--- config.mk ---
export PLATFORM = asap7
export DESIGN_NAME = apb_master
export DESIGN_NICKNAME = d
export VERILOG_FILES = /design/src/rtl/apb_pkg.sv /design/src/rtl/apb_cmd_fifo.sv /design/src/rtl/apb_master.sv
export SDC_FILE = /design/constraint.sdc
export NUM_CORES = 1
export LEC_CHECK = 0
export BUFFER_PORTS_ARGS = -buffer_cell BUFx3_ASAP7_75t_R
export CORE_ASPECT_RATIO = 0.9
export CORE_MARGIN = 3
export CORE_UTILIZATION = 55
export CORNER = TC
export CTS_BUF_LIST = BUFx16f_ASAP7_75t_R
export CTS_CLUSTER_SIZE = 40
export DETAILED_ROUTE_END_ITERATION = 16
export PLACE_DENSITY = 0.8
export REMOVE_ABC_BUFFERS = 1
export SYNTH_ARGS = -nofsm -noshare
export SYNTH_HDL_FRONTEND = slang
export SYNTH_HIERARCHICAL = 1
export SYNTH_MINIMUM_KEEP_SIZE = 0
export SYNTH_SLANG_ARGS = --single-unit
export TNS_END_PERCENT = 30
--- constraint.sdc ---
# times in ps, capacitances in fF
create_clock -name pclk -period 420 [get_ports pclk]
set_clock_uncertainty 5 [all_clocks]
set_input_delay 63 -clock pclk [delete_from_list [all_inputs] [get_ports pclk]]
set_output_delay 63 -clock pclk [all_outputs]
set_load 1 [all_outputs]
--- src/rtl/apb_pkg.sv ---
// rtl/apb_pkg.sv - shared state and command types for the APB requester
package apb_pkg;

  localparam int APB_ADDR_W = 32;
  localparam int APB_DATA_W = 32;

  typedef enum logic [1:0] {
    IDLE   = 2'd0,
    SETUP  = 2'd1,
    ACCESS = 2'd2
  } apb_state_e;

  typedef struct packed {
    logic                  write;
    logic [APB_ADDR_W-1:0] addr;
    logic [APB_DATA_W-1:0] wdata;
  } apb_cmd_t;

endpackage

--- src/rtl/apb_cmd_fifo.sv ---
// rtl/apb_cmd_fifo.sv - synchronous command FIFO with same-cycle push/pop
// Pointers carry one extra MSB so full and empty are distinguishable.
module apb_cmd_fifo
  import apb_pkg::*;
#(
  parameter int  DEPTH   = 4,
  parameter type entry_t = apb_cmd_t
) (
  input  logic   clk,
  input  logic   rst_n,
  input  logic   push,
  input  entry_t push_data,
  input  logic   pop,
  output entry_t head,
  output logic   full,
  output logic   empty
);

  localparam int AW = $clog2(DEPTH);

  entry_t        mem [DEPTH];
  logic [AW:0]   wr_ptr;
  logic [AW:0]   rd_ptr;
  logic          do_push;
  logic          do_pop;

  assign empty   = (wr_ptr == rd_ptr);
  assign full    = (wr_ptr[AW] != rd_ptr[AW]) && (wr_ptr[AW-1:0] == rd_ptr[AW-1:0]);
  assign do_push = push && !full;
  assign do_pop  = pop && !empty;
  assign head    = mem[rd_ptr[AW-1:0]];

  always_ff @(posedge clk or negedge rst_n) begin
    if (!rst_n) begin
      wr_ptr <= '0;
      rd_ptr <= '0;
    end else begin
      if (do_push) wr_ptr <= wr_ptr + 1'b1;
      if (do_pop)  rd_ptr <= rd_ptr + 1'b1;
    end
  end

  always_ff @(posedge clk) begin
    if (do_push) mem[wr_ptr[AW-1:0]] <= push_data;
  end

endmodule

--- src/rtl/apb_master.sv ---
// rtl/apb_master.sv - APB requester: command FIFO feeding a SETUP/ACCESS FSM
// Optional ACCESS wait-state timeout enabled by defining APB_MASTER_TIMEOUT_EN.
module apb_master
  import apb_pkg::*;
#(
  parameter int ADDR_W         = 32,
  parameter int DATA_W         = 32,
  parameter int CMD_DEPTH      = 4,
  parameter int TIMEOUT_CYCLES = 16
) (
  input  logic              pclk,
  input  logic              prst_n,
  input  logic              cmd_valid,
  output logic              cmd_ready,
  input  logic              cmd_write,
  input  logic [ADDR_W-1:0] cmd_addr,
  input  logic [DATA_W-1:0] cmd_wdata,
  output logic              psel,
  output logic              pen,
  output logic              pwrite,
  output logic [ADDR_W-1:0] paddr,
  output logic [DATA_W-1:0] pwdata,
  input  logic              pready,
  input  logic [DATA_W-1:0] prdata,
  output logic              rsp_valid,
  output logic [DATA_W-1:0] rsp_rdata,
  output logic              rsp_err
);

  typedef struct packed {
    logic              write;
    logic [ADDR_W-1:0] addr;
    logic [DATA_W-1:0] wdata;
  } cmd_t;

  apb_state_e state;
  cmd_t       in_cmd;
  cmd_t       head;
  logic       full;
  logic       empty;
  logic       pop;
  logic       abort;
  logic       done;

  assign in_cmd    = '{write: cmd_write, addr: cmd_addr, wdata: cmd_wdata};
  assign cmd_ready = !full;

  apb_cmd_fifo #(
    .DEPTH   (CMD_DEPTH),
    .entry_t (cmd_t)
  ) u_fifo (
    .clk       (pclk),
    .rst_n     (prst_n),
    .push      (cmd_valid),
    .push_data (in_cmd),
    .pop       (pop),
    .head      (head),
    .full      (full),
    .empty     (empty)
  );

`ifdef APB_MASTER_TIMEOUT_EN
  localparam int TO_W = $clog2(TIMEOUT_CYCLES + 1);
  logic [TO_W-1:0] wait_cnt;

  // The abort cycle is itself the TIMEOUT_CYCLES-th ACCESS cycle; pready there is ignored.
  assign abort = (state == ACCESS) && (wait_cnt == TO_W'(TIMEOUT_CYCLES - 1));

  always_ff @(posedge pclk or negedge prst_n) begin
    if (!prst_n) begin
      wait_cnt <= '0;
    end else if (state != ACCESS) begin
      wait_cnt <= '0;
    end else if (!pready && !abort) begin
      wait_cnt <= wait_cnt + 1'b1;
    end
  end
`else
  assign abort = (TIMEOUT_CYCLES < 0);
`endif

  assign done = (state == ACCESS) && (pready || abort);
  assign pop  = !empty && ((state == IDLE) || done);

  always_ff @(posedge pclk or negedge prst_n) begin
    if (!prst_n) begin
      state     <= IDLE;
      psel      <= 1'b0;
      pen       <= 1'b0;
      pwrite    <= 1'b0;
      paddr     <= '0;
      pwdata    <= '0;
      rsp_valid <= 1'b0;
      rsp_rdata <= '0;
      rsp_err   <= 1'b0;
    end else begin
      rsp_valid <= 1'b0;
      case (state)
        IDLE: begin
          if (!empty) begin
            pwrite <= head.write;
            paddr  <= head.addr;
            pwdata <= head.wdata;
            psel   <= 1'b1;
            pen    <= 1'b0;
            state  <= SETUP;
          end
        end
        SETUP: begin
          pen   <= 1'b1;
          state <= ACCESS;
        end
        ACCESS: begin
          if (done) begin
            rsp_valid <= 1'b1;
            rsp_err   <= abort;
            rsp_rdata <= (pwrite || abort) ? '0 : prdata;
            pen       <= 1'b0;
            if (!empty) begin
              // Chain straight into the next SETUP without dropping psel.
              pwrite <= head.write;
              paddr  <= head.addr;
              pwdata <= head.wdata;
              psel   <= 1'b1;
              state  <= SETUP;
            end else begin
              psel  <= 1'b0;
              state <= IDLE;
            end
          end
        end
        default: state <= IDLE;
      endcase
    end
  end

endmodule

--- asap7_excerpts/config.mk ---
# Excerpt of asap7/config.mk
# The design's config.mk overrides what is set with ?=.
export DONT_USE_CELLS          = *x1p*_ASAP7* *xp*_ASAP7*
export DONT_USE_CELLS          += SDF* ICG*
export IO_PLACER_H             ?= M4
export IO_PLACER_V             ?= M5
export MIN_ROUTING_LAYER       ?= M2
export MIN_CLK_ROUTING_LAYER   ?= M4
export MAX_ROUTING_LAYER       ?= M7
--- asap7_excerpts/tech.lef ---
# Excerpt of asap7/lef/asap7_tech_1x_201209.lef
LAYER M1
  TYPE ROUTING ;
  DIRECTION VERTICAL ;
  PITCH 0.036 ;
  WIDTH 0.018 ;
END M1
LAYER M2
  TYPE ROUTING ;
  DIRECTION HORIZONTAL ;
  WIDTH 0.018 ;
  PITCH 0.045 0.036 ;
END M2
LAYER M3
  TYPE ROUTING ;
  DIRECTION VERTICAL ;
  PITCH 0.036 ;
  WIDTH 0.018 ;
END M3
LAYER M4
  TYPE ROUTING ;
  DIRECTION HORIZONTAL ;
  PITCH 0.048 ;
  WIDTH 0.024 ;
END M4
LAYER M5
  TYPE ROUTING ;
  DIRECTION VERTICAL ;
  PITCH 0.048 ;
  WIDTH 0.024 ;
END M5
LAYER M6
  TYPE ROUTING ;
  DIRECTION HORIZONTAL ;
  PITCH 0.064 ;
  WIDTH 0.032 ;
END M6
LAYER M7
  TYPE ROUTING ;
  DIRECTION VERTICAL ;
  PITCH 0.064 ;
  WIDTH 0.032 ;
  TYPE ROUTING ;
  DIRECTION VERTICAL ;
END M7
# Excerpt of asap7/lef/asap7sc7p5t_28_R_1x_220121a.lef
SITE asap7sc7p5t
  CLASS CORE ;
  SIZE 0.054 BY 0.270 ;
END asap7sc7p5t
--- asap7_excerpts/setRC.tcl ---
# Excerpt of asap7/setRC.tcl
# kohm/um and fF/um, for estimates until the routed wires are extracted.
set_layer_rc -layer M2 -resistance 4.62311E-02 -capacitance 1.84542E-01
set_layer_rc -layer M3 -resistance 3.63251E-02 -capacitance 1.53955E-01
set_layer_rc -layer M4 -resistance 2.03083E-02 -capacitance 1.89434E-01
set_layer_rc -layer M5 -resistance 1.93005E-02 -capacitance 1.71593E-01
set_layer_rc -layer M6 -resistance 1.18619E-02 -capacitance 1.76146E-01
set_layer_rc -layer M7 -resistance 1.25311E-02 -capacitance 1.47030E-01
set_wire_rc -signal -resistance 3.23151E-02 -capacitance 1.73323E-01
set_wire_rc -clock -resistance 5.13971E-02 -capacitance 1.44549E-01
--- asap7_excerpts/cells.lib ---
/* Excerpt of the cell library that the flow read, with its values unchanged. Cells: for some kinds
   of gate, the type with the most instances after synthesis (run 1). It also covers part of the
   worst setup path after layout (run 1). Some of that path's arcs have their delay table, in full.
   Of an arc's conditions, only those that set its delay on the path are kept. Units and nominal
   conditions, the same in each file, are given once. Other cells, attributes and tables are
   omitted. */
/* asap7/lib/NLDM/asap7sc7p5t_AO_RVT_TT_nldm_211120.lib.gz */
library (asap7sc7p5t_AO_RVT_TT_nldm_211120) {
  delay_model : table_lookup;
  capacitive_load_unit (1,ff);
  leakage_power_unit : "1pW";
  time_unit : "1ps";
  voltage_unit : "1V";
  input_threshold_pct_fall : 50;
  input_threshold_pct_rise : 50;
  nom_temperature : 25;
  nom_voltage : 0.7;
  output_threshold_pct_fall : 50;
  output_threshold_pct_rise : 50;
  slew_lower_threshold_pct_fall : 10;
  slew_lower_threshold_pct_rise : 10;
  slew_upper_threshold_pct_fall : 90;
  slew_upper_threshold_pct_rise : 90;
  operating_conditions (PVT_0P7V_25C) {
    process : 1;
    temperature : 25;
    voltage : 0.7;
  }
  cell (AO21x1_ASAP7_75t_R) {
    area : 0.08748;
    leakage_power () {
      value : 121.333;
    }
    pin (Y) {
      direction : output;
      function : "(A1 * A2) + (B)";
    }
    pin (A1) {
      direction : input;
      capacitance : 0.556025;
    }
    pin (A2) {
      direction : input;
      capacitance : 0.57002;
    }
    pin (B) {
      direction : input;
      capacitance : 0.570737;
    }
  }
}
/* asap7/lib/NLDM/asap7sc7p5t_INVBUF_RVT_TT_nldm_220122.lib.gz */
library (asap7sc7p5t_INVBUF_RVT_TT_nldm_211120) {
  lu_table_template (delay_template_7x7_x1) {
    variable_1 : input_net_transition;
    variable_2 : total_output_net_capacitance;
  }
  cell (BUFx10_ASAP7_75t_R) {
    area : 0.20412;
    pin (Y) {
      direction : output;
      function : "A";
      timing () {
        related_pin : "A";
        timing_sense : positive_unate;
        timing_type : combinational;
        cell_fall (delay_template_7x7_x1) {
          index_1 ("5, 10, 20, 40, 80, 160, 320");
          index_2 ("5.76, 11.52, 23.04, 46.08, 92.16, 184.32, 368.64");
          values ( \
            "21.6777, 24.6511, 29.5356, 38.0035, 53.8344, 84.8502, 146.617", \
            "23.5471, 26.4885, 31.3623, 39.8417, 55.6574, 86.6947, 148.462", \
            "27.1776, 30.1376, 35.0221, 43.5095, 59.3371, 90.3602, 152.135", \
            "34.1834, 37.1681, 42.0433, 50.4936, 66.3514, 97.2964, 159.043", \
            "44.8089, 48.0645, 53.2207, 61.8474, 77.7196, 108.656, 170.195", \
            "59.4761, 63.0703, 68.6556, 77.7016, 93.6286, 124.613, 186.242", \
            "79.2877, 83.3689, 89.6327, 99.3516, 115.726, 146.59, 208.137" \
          );
        }
      }
    }
    pin (A) {
      direction : input;
      capacitance : 1.20694;
    }
  }
  cell (INVx1_ASAP7_75t_R) {
    area : 0.04374;
    leakage_power () {
      value : 51.1588;
    }
    pin (Y) {
      direction : output;
      function : "!A";
    }
    pin (A) {
      direction : input;
      capacitance : 0.619928;
    }
  }
}
/* asap7/lib/NLDM/asap7sc7p5t_OA_RVT_TT_nldm_211120.lib.gz */
library (asap7sc7p5t_OA_RVT_TT_nldm_211120) {
  lu_table_template (delay_template_7x7_x1) {
    variable_1 : input_net_transition;
    variable_2 : total_output_net_capacitance;
  }
  cell (OA211x2_ASAP7_75t_R) {
    area : 0.11664;
    pin (Y) {
      direction : output;
      function : "(A1 * B * C) + (A2 * B * C)";
      timing () {
        related_pin : "B";
        timing_sense : positive_unate;
        timing_type : combinational;
        when : "(A1 * !A2 * C)";
        cell_rise (delay_template_7x7_x1) {
          index_1 ("5, 10, 20, 40, 80, 160, 320");
          index_2 ("1.44, 2.88, 5.76, 11.52, 23.04, 46.08, 92.16");
          values ( \
            "26.8818, 31.0281, 37.9467, 50.1632, 73.3095, 118.95, 209.947", \
            "28.1596, 32.3016, 39.224, 51.4423, 74.5994, 120.24, 211.237", \
            "30.5514, 34.6914, 41.607, 53.8302, 76.9886, 122.632, 213.629", \
            "35.2752, 39.3389, 46.2939, 58.5393, 81.6918, 127.335, 218.341", \
            "41.9264, 46.1961, 53.2508, 65.6439, 88.9359, 134.556, 225.561", \
            "51.2386, 55.7007, 62.8966, 75.3575, 98.6888, 144.629, 235.633", \
            "61.6495, 66.6284, 74.2375, 86.9493, 110.284, 155.894, 247.075" \
          );
        }
      }
    }
    pin (A1) {
      direction : input;
      capacitance : 0.488092;
    }
    pin (A2) {
      direction : input;
      capacitance : 0.516908;
    }
    pin (B) {
      direction : input;
      capacitance : 0.393812;
    }
    pin (C) {
      direction : input;
      capacitance : 0.404454;
    }
  }
}
/* asap7/lib/NLDM/asap7sc7p5t_SEQ_RVT_TT_nldm_220123.lib */
library (asap7sc7p5t_SEQ_RVT_TT_nldm_220123) {
  cell (DFFHQNx1_ASAP7_75t_R) {
    area : 0.2916;
    leakage_power () {
      value : 229.737;
    }
    pin (QN) {
      direction : output;
      function : "IQN";
    }
    pin (CLK) {
      direction : input;
      capacitance : 0.474736;
    }
    pin (D) {
      direction : input;
      capacitance : 0.558822;
    }
    ff (IQN,IQNN) {
      clocked_on : "CLK";
      next_state : "!D";
    }
  }
}
The excerpt's cells in the synthesized netlist (run 1)
{"cell": "INVx1", "count": 303, "total_area_um2": 13.253}
{"cell": "DFFHQNx1", "count": 260, "total_area_um2": 75.816}
{"cell": "AO21x1", "count": 234, "total_area_um2": 20.470}
{"cell": "OA211x2", "count": 69, "total_area_um2": 8.048}
{"cell": "types not in the excerpt (26)", "count": 1076, "total_area_um2": 131.599}
{"cell": "total", "count": 1942, "total_area_um2": 249.187}

Slew, load and delay along the final worst setup path (run 1)
With extracted wires. A load is pins plus wire; the timer also models wire resistance, so a delay can differ from the table's value at that load.
{"block": "layout_path_start", "kind": "register to register", "launch_clock_arrival_ps": 73.9}
{"cell": "DFFASRHQNx1", "pins": "CLK -> QN", "edge_in_out": "rise -> fall", "wire_delay_in_ps": 0.0, "in_slew_ps": 16.9, "output_load_fF": 5.24, "arc_delay_ps": 81.8, "t_out_ps": 155.7}
{"cell": "BUFx6f", "pins": "A -> Y", "edge_in_out": "fall -> fall", "wire_delay_in_ps": 0.5, "in_slew_ps": 55.8, "output_load_fF": 34.89, "arc_delay_ps": 40.4, "t_out_ps": 196.5}
{"cell": "BUFx10", "pins": "A -> Y", "edge_in_out": "fall -> fall", "wire_delay_in_ps": 0.8, "in_slew_ps": 53.5, "output_load_fF": 66.98, "arc_delay_ps": 42.3, "t_out_ps": 239.7}
{"cell": "NAND2x1", "pins": "A -> Y", "edge_in_out": "fall -> rise", "wire_delay_in_ps": 55.2, "in_slew_ps": 178.4, "output_load_fF": 0.66, "arc_delay_ps": 41.7, "t_out_ps": 336.6}
{"cell": "OA211x2", "pins": "B -> Y", "edge_in_out": "rise -> rise", "wire_delay_in_ps": 0.1, "in_slew_ps": 41.2, "output_load_fF": 0.68, "arc_delay_ps": 33.3, "t_out_ps": 370.0}
{"cell": "AO21x1", "pins": "B -> Y", "edge_in_out": "rise -> rise", "wire_delay_in_ps": 0.1, "in_slew_ps": 16.0, "output_load_fF": 0.77, "arc_delay_ps": 17.5, "t_out_ps": 387.6}
{"cell": "OR3x1", "pins": "B -> Y", "edge_in_out": "rise -> rise", "wire_delay_in_ps": 0.1, "in_slew_ps": 12.2, "output_load_fF": 0.65, "arc_delay_ps": 15.9, "t_out_ps": 403.6}
{"cell": "OA21x2", "pins": "B -> Y", "edge_in_out": "rise -> rise", "wire_delay_in_ps": 0.0, "in_slew_ps": 13.0, "output_load_fF": 0.60, "arc_delay_ps": 21.5, "t_out_ps": 425.1}
{"block": "layout_path_end", "arrival_time_ps": 425.1, "t_required_ps": 469.0, "path_slack_ps": 43.8}

==> impl_metrics.toml, run 1 <==
[sta]
relSlewSlack = 0.343
rsz0062_at_grt = "no"
final-setup-viol-count = 0
fmax_ghz = 2.66
fin_ws_ps = 43.8
period_share = 0.896
tightest_slew_ps = 210
hold_viol = 0
post-route-min-period_ps = 376
holdWs_ps = 2.90
drv_slew = 0

[placement]
hpwl_mm = 3.56
gp_congestion = 0.559
dp_slack_ps = 64.3
io_buffers = 201

[power]
p_leak_nw = 215
ir_drop_mv = 9.83
power_density_mw_per_mm2 = 22600

[logic_synthesis]
synthCells = 1942
async_flop_share = 0.293
avgSynthCellArea_sq_um = 0.128
synth.yosys.warnings = 33
ys_seq_area_frac = 0.469
syn_area_sq_um = 249
synth_ff_type = "DFFHQNx1"
synth-seq-cells = 368
yosysUniqueCellTypes = 30

[global_route]
track_usage = 0.0856
grt-ovfl-total = 0
grt_pass1_vias = 15200
grt_first_pass_wirelength_mm = 8.30
grt_max_degree = 93

[finish]
multi_input_area_sq_um = 105
fillers = 2269
final_common_cell = "INVx1"
final_nets = 2256
seq_area_sq_um = 117
layout_common_cells = "308 x INVx1, 260 x DFFHQNx1, 234 x AO21x1"
drive_gt1_frac = 0.296
antennaDiodeCount = 0
syn2layout_area_growth_pct = 9.92

[drt]
routed_via_density = 7.30
num_vias = 16900
routedWlPerCell_um = 2.38
wirelength_mm = 5.51
drc = 0
drt-pass1-iter-count = 4
ant_nets = 0
drtIter0Drc = 382

[cts]
clock_sinks = 368
cts_setup_buffers = 0
max-clock-path-buffers = 3
clk_pin_slew_ps = 19
clk_latency_ps = 78
h-tree-depth = 1
root_buffer = "BUFx16f"
cts_tree = "done"
cts_buffers = 20

[worst_setup_path]
critical_path_class = "flop to flop"
path_max_fanout = 76
critPathLaunchType = "flop"
crit_path_end_kind = "flop"
required_ps = 469
arrival_ps = 425

[run_status]
status = "completed"

[floorplanning]
initial_core_util = 0.564
ios = 203
dieArea_sq_um = 745
core_sq_um = 442
dieHeight_um = 26.2
die_x_um = 28.4
row_count = 73

[min_path]
hp-class = "input port to flop"

[flow_run]
max_cap_viol_count = 0
==> layout make-up <==
cell class / instances / area share
Clock buffer: 23 / 0.0269
Clock inverter: 13 / 0.00256
Inverter: 303 / 0.0484
Multi-Input combinational cell: 1115 / 0.382
Sequential cell: 368 / 0.426
Tap cell: 146 / 0.0155
Tie cell: 109 / 0.0174
Timing Repair Buffer: 238 / 0.0811
==> power breakdown <==
part | internal [W] | total (W) | switching [W]
Clock | 0.000384 | 0.000744 | 0.000360
Combinational | 0.00168 | 0.00316 | 0.00148
Sequential | 0.00199 | 0.00230 | 0.000305
Total | 0.00406 | 0.00620 | 0.00215
==> sequential cells by signal (all words and copies together), names as in the netlist <==
| signal | flops |
|---|---|
| state | 2 |
| pwrite | 1 |
| paddr | 32 |
| rsp_valid | 1 |
| u_fifo/rd_ptr | 3 |
| psel | 1 |
| u_fifo/mem | 260 |
| u_fifo/wr_ptr | 3 |
| rsp_rdata | 32 |
| pwdata | 32 |
| pen | 1 |
==> cell usage after synthesis (6+ instances only) <==
library cell / count / area [sq um]
OA211x2: 69 / 8.05
XNOR2x2: 6 / 0.962
OR3x1: 98 / 8.57
AND3x1: 131 / 11.5
INVx1: 303 / 13.3
BUFx6f: 10 / 1.46
AO21x2: 90 / 9.19
NAND2x1: 131 / 11.5
AO21x1: 234 / 20.5
BUFx12f: 9 / 2.36
BUFx4f: 9 / 1.05
DFFASRHQNx1: 108 / 40.9
BUFx2: 91 / 6.63
BUFx3: 34 / 2.97
DFFHQNx1: 260 / 75.8
OA21x2: 164 / 16.7
NOR2x1: 138 / 12.1
AND2x2: 35 / 3.06
==> path summary, 6_finish.rpt <==
path                              startpoint           endpoint  slack, ps  cells past startpoint
max in group asynchronous             prst_n         pwdata[26]        272                      2
setup / recovery            u_fifo/rd_ptr[1]           paddr[6]         44                      7
min in group asynchronous             prst_n      rsp_rdata[13]          4                      1
hold / removal                  cmd_addr[25]  u_fifo/mem[3][57]          3                      2
setup reg to reg            u_fifo/rd_ptr[1]           paddr[6]         44                      7
hold reg to reg            u_fifo/mem[1][44]  u_fifo/mem[1][44]         49                      1
==> per-layer routing <==
layer | track usage | vias up | wire length, um
M5 | 0.0234 | 0 | 243
M4 | 0.0317 | 147 | 690
M1 | - | 6565 | -
M6 | 0 | 0 | 0
M7 | 0 | - | 0
M2 | 0.202 | 9160 | 2120
M3 | 0.161 | 1032 | 2460
==> metrics by stage <==
step / utilization / TNS [ps] / power [W] / cells / instance area (sq um)
detailed placement: 0.601 / 0 / 0.00549 / 2274 / 265
finish: 0.620 / 0 / 0.00620 / 2315 / 274
floorplan: - / -324149 / 0.00461 / 1895 / 239
global placement: 0.601 / 0 / 0.00545 / 2274 / 265
CTS: 0.619 / 0 / 0.00622 / 2311 / 274
global route: 0.620 / 0 / 0.00642 / 2315 / 274
==> logic make-up after synthesis <==
kind of cell	share of synthesized area
other	0.000527
DFF	0.469
and+or+nand+nor	0.189
buffers and inverters	0.111
xor gates and xnor gates	0.00591
AOI/OAI and AO/OA	0.224
==> repair_timing <==
| item | in CTS | in global routing |
|---|---|---|
| endpoints found under the setup margin | 0 | 0 |
| endpoints found under the hold margin | 1 | 6 |
| gates resized for setup | 0 | 0 |
| hold buffers | 1 | 4 |
==> critical path, cell delays in order (launching register included) <==
cell	delay [ps]
DFFASRHQNx1	82
BUFx6f	40
BUFx10	42
NAND2x1	42
OA211x2	33
AO21x1	17
OR3x1	16
OA21x2	21
No activity file was read; power rests on OpenSTA's default activity.
==> inputs of run 2 (changes only) <==
--- a/config.mk
+++ b/config.mk
@@ -5,7 +5,6 @@
 export SDC_FILE = /design/constraint.sdc
 export NUM_CORES = 1
 export LEC_CHECK = 0
-export BUFFER_PORTS_ARGS = -buffer_cell BUFx3_ASAP7_75t_R
 export CORE_ASPECT_RATIO = 0.9
 export CORE_MARGIN = 3
 export CORE_UTILIZATION = 55
@@ -13,7 +12,8 @@
 export CTS_BUF_LIST = BUFx16f_ASAP7_75t_R
 export CTS_CLUSTER_SIZE = 40
 export DETAILED_ROUTE_END_ITERATION = 16
-export PLACE_DENSITY = 0.8
+export DONT_BUFFER_PORTS = 1
+export PLACE_DENSITY = 0.76
 export REMOVE_ABC_BUFFERS = 1
 export SYNTH_ARGS = -nofsm -noshare
 export SYNTH_HDL_FRONTEND = slang
==> impl_metrics.toml, run 2 (synthesized netlist as in run 1, its figures left out) <==
[run_status]
status = "completed"

[sta]
hold_viol = 0
final-setup-viol-count = 0
post-route-min-period_ps = 395
tns_ps = 0
rsz0062_at_grt = "no"
fmax_ghz = 2.53
drv_slew = 0
relSlewSlack = 0.177
period_share = 0.940
tightest_slew_ps = 263
holdWs_ps = 6.80

[worst_setup_path]
r2r_setup_slack_ps = 25
arrival_ps = 446
crit_path_end_kind = "flop"
cp-startpoint = "u_fifo/rd_ptr[1]"
rr_endpoint = "paddr[4]"
critPathCapture = "paddr[4]"
required_ps = 471
r2r-start = "u_fifo/rd_ptr[1]"
critical_path_class = "flop to flop"
critPathLaunchType = "flop"
path_max_fanout = 100
reg2regPathDepth = 7

[drt]
routed_via_density = 7.64
wirelength_mm = 5.38
wl_m2_mm = 2.02
num_vias = 16600
drt-pass1-iter-count = 4
ant_nets = 0
m3_length_mm = 2.43
m4_length_um = 742
drtIter0Drc = 382
drc = 0
routedWlPerCell_um = 2.47

[global_route]
grt_first_pass_wirelength_mm = 8.11
track_usage = 0.0837
grt_max_degree = 134
grt_pass1_vias = 14700
grt-ovfl-total = 0

[floorplanning]
dieHeight_um = 26.2
row_count = 73
core_sq_um = 442
dieArea_sq_um = 745
die_x_um = 28.4
initial_core_util = 0.564
ios = 203

[cts]
cts_tree = "done"
clk_pin_slew_ps = 17
clk_latency_ps = 75
cts_buffers = 21
clock_sinks = 368
h-tree-depth = 1
root_buffer = "BUFx16f"
max-clock-path-buffers = 3
cts_setup_buffers = 0

[min_path]
hold_depth = 2
hp-class = "input port to flop"
hold_start = "cmd_addr[12]"

[finish]
fin_area_sq_um = 261
drive_gt1_frac = 0.249
largest_reg_flops = 260
syn2layout_area_growth_pct = 4.71
final_nets = 2117
antennaDiodeCount = 0
layout_common_cells = "306 x INVx1, 260 x DFFHQNx1, 234 x AO21x1"
final_common_cell = "INVx1"

[flow_run]
max_cap_viol_count = 0

[power]
power_density_mw_per_mm2 = 22900
p_leak_nw = 198
ir_drop_mv = 10.2

[placement]
hpwl_mm = 3.36
placed_area_sq_um = 247
io_buffers = 0
gp_congestion = 0.550
-- run 2: per-layer routing --
metal | share of wire | GRT usage | vias up
M1 | - | - | 6288
M2 | 0.38 | 0.200 | 9081
M3 | 0.45 | 0.161 | 1096
M4 | 0.14 | 0.0295 | 156
M5 | 0.035 | 0.0175 | 2
M6 | 0 | 0 | 0
M7 | 0 | 0 | -
-- run 2: report_power, final --
group	leakage [nW]	total [W]	switching (W)	internal (W)
Clock	12.6	0.000753	0.000376	0.000377
Combinational	106	0.00293	0.00143	0.00150
Sequential	79.4	0.00230	0.000304	0.00199
-- run 2: metrics by stage --
step	utilization	total power [W]	setup WS [ps]	cells
finish	0.591	0.00598	25.3	2177
detailed placement	0.559	0.00522	67.9	2069
global route	0.591	0.00620	24.2	2177
floorplan	-	0.00461	-1221	1895
CTS	0.590	0.00598	55.8	2175
global placement	0.559	0.00518	74.9	2069
-- run 2: cell type report --
class                   count  area (sq um)
clock buffers              22          7.06
clock inverters            16          1.41
fillers                  2235           181
inverters                 303          13.3
multi-input cells        1115           105
flip-flops and latches    368           117
well taps                 146          4.26
tie cells                 109          4.77
repair buffers             98          8.84
-- run 2: worst min path at each step --
stage,to,slack (ps)
after floorplan,paddr[0],37
after global placement,rsp_rdata[13],42
after detailed placement,rsp_rdata[27],42
after CTS,u_fifo/mem[0][44],0.4
after global routing,u_fifo/mem[3][44],2
final,u_fifo/mem[3][44],7
-- run 2: repair_timing --
item / in CTS / in global routing
endpoints found under the hold margin: 364 / 1
endpoints found under the setup margin: 0 / 0
hold buffers: 68 / 1
-- run 2: critical path, stage by stage (launching register included) --
cell,delay [ps]
DFFASRHQNx1,89
BUFx10,47
BUFx24,45
NAND2x1,40
OA21x2,27
AO21x1,21
OR3x1,17
OA21x2,21
==> inputs of run 3 (changes only) <==
--- a/config.mk
+++ b/config.mk
@@ -7,13 +7,13 @@
 export LEC_CHECK = 0
 export CORE_ASPECT_RATIO = 0.9
 export CORE_MARGIN = 3
-export CORE_UTILIZATION = 55
+export CORE_UTILIZATION = 59
 export CORNER = TC
 export CTS_BUF_LIST = BUFx16f_ASAP7_75t_R
 export CTS_CLUSTER_SIZE = 40
 export DETAILED_ROUTE_END_ITERATION = 16
 export DONT_BUFFER_PORTS = 1
-export PLACE_DENSITY = 0.76
+export PLACE_DENSITY = 0.8
 export REMOVE_ABC_BUFFERS = 1
 export SYNTH_ARGS = -nofsm -noshare
 export SYNTH_HDL_FRONTEND = slang
==> impl_metrics.toml, run 3 (synthesized netlist as in run 1, its figures left out) <==
[run_status]
status = "finished, violations left"
violations = "max-slew violations, negative setup slack"

[worst_setup_path]
critPathLaunchType = "flop"
required_ps = 470
path_max_fanout = 190
critical_path_class = "flop to flop"
arrival_ps = 480
crit_path_end_kind = "flop"

[drt]
wirelength_mm = 5.37
m3_length_mm = 2.42
drtIter0Drc = 334
m4_length_um = 795
routedWlPerCell_um = 2.47
drt-pass1-iter-count = 4
drc = 0
num_vias = 16500
routed_via_density = 7.59
wl_m2_mm = 1.99
ant_nets = 0

[placement]
dp_slack_ps = 76.4
placed_area_sq_um = 247
gp_congestion = 0.541
io_buffers = 0
placed_cells = 2068
hpwl_mm = 3.33

[min_path]
hp-class = "input port to asynchronous set/reset pin"

[finish]
final_common_cell = "INVx1"
fin_util = 0.631
layout_common_cells = "305 x INVx1, 260 x DFFHQNx1, 234 x AO21x1"
final_nets = 2122
final_cells = 2178
syn2layout_area_growth_pct = 4.93
largest_reg_flops = 260
antennaDiodeCount = 0
fillers = 2031
drive_gt1_frac = 0.251
fin_area_sq_um = 261

[sta]
post-route-min-period_ps = 429
period_share = 1.02
fmax_ghz = 2.33
rsz0062_at_grt = "no"
fin_ws_ps = -9.35
tns_ps = -17.2
relSlewSlack = -0.157
drv_slew = 54
final-setup-viol-count = 3
tightest_slew_ps = 370
hold_viol = 0

[power]
p_switching_w = 0.00212
p_sw_frac = 0.351
combPwrFrac = 0.490
ir_drop_mv = 10.3
p_leak_nw = 199
pwr-share-seq = 0.380
clockPowerShare = 0.130
power_density_mw_per_mm2 = 23100
p_int_w = 0.00391

[cts]
clk_pin_slew_ps = 16
max-clock-path-buffers = 3
clock_sinks = 368
clk_latency_ps = 77
cts_setup_buffers = 0
h-tree-depth = 1
cts_tree = "done"
cts_buffers = 21
root_buffer = "BUFx16f"

[floorplanning]
core_sq_um = 414
initial_core_util = 0.602
ios = 203
row_count = 71
dieHeight_um = 25.5
die_x_um = 27.7
dieArea_sq_um = 705

[global_route]
grt-ovfl-total = 0
track_usage = 0.0877
grt_max_degree = 191
grt_first_pass_wirelength_mm = 8.10
grt_pass1_vias = 14600

[flow_run]
max_cap_viol_count = 0
-- run 3: changes by cell type in the layout (fill, tap and decap cells not counted), sizes merged --
cell,delta
BUF,+7
CKINVDC,-1
INV,-1
-- run 3: per-stage QoR --
stage / power (W) / hold slack, ps
global route: 0.00624 / 1.99
floorplan: 0.00461 / 36.8
finish: 0.00603 / 1.06
CTS: 0.00603 / 0.312
detailed placement: 0.00523 / 41.8
global placement: 0.00519 / 41.3
-- run 3: path summary, 6_finish.rpt --
| check | end | start | slack (ps) | depth (start not counted) |
|---|---|---|---|---|
| min | rsp_rdata[22] | prst_n | 1 | 2 |
| min reg2reg | u_fifo/mem[1][44] | u_fifo/mem[1][44] | 49 | 1 |
| max reg2reg | pwdata[30] | u_fifo/rd_ptr[1] | -9 | 6 |
| max in group asynchronous | pwdata[20] | prst_n | 314 | 2 |
| min in group pclk | u_fifo/mem[3][52] | cmd_addr[20] | 2 | 2 |
| max | pwdata[30] | u_fifo/rd_ptr[1] | -9 | 6 |
-- run 3: final cells by class --
type                    count  area [sq um]  area share
flip-flops and latches    368           117       0.447
multi-input cells        1115           105       0.400
inverters                 303          13.3      0.0507
repair buffers            103          9.17      0.0351
clock buffers              24          7.70      0.0294
tie cells                 109          4.77      0.0182
well taps                 142          4.14      0.0158
clock inverters            14          1.09     0.00418
-- run 3: worst max-delay path, cell delays in order, from the launching register on --
cell         delay, ps
DFFASRHQNx1         89
BUFx24              52
NAND2x1             58
OA211x2             36
AO21x1              18
OR3x1               17
OA21x2              22
-- run 3: layer usage --
metal | vias up | track usage | share of wire
M1 | 6297 | - | -
M2 | 8909 | 0.208 | 0.37
M3 | 1184 | 0.168 | 0.45
M4 | 147 | 0.0367 | 0.15
M5 | 2 | 0.0158 | 0.031
M6 | 0 | 0 | 0
M7 | - | 0 | 0
-- run 3: timing repair --
item                                   4_1_cts  5_1_grt
endpoints found under the hold margin      357        4
setup endpoints to repair                    0        0
hold buffers                                70        2
-- run 3: power by group through the flow --
stage / Combinational, W / Clock [W] / Sequential [W]
floorplan: 0.00226 / 0 / 0.00236
global placement: 0.00287 / 0 / 0.00232
detailed placement: 0.00290 / 0 / 0.00233
CTS: 0.00294 / 0.000790 / 0.00230
global route: 0.00310 / 0.000817 / 0.00232
finish: 0.00295 / 0.000785 / 0.00229
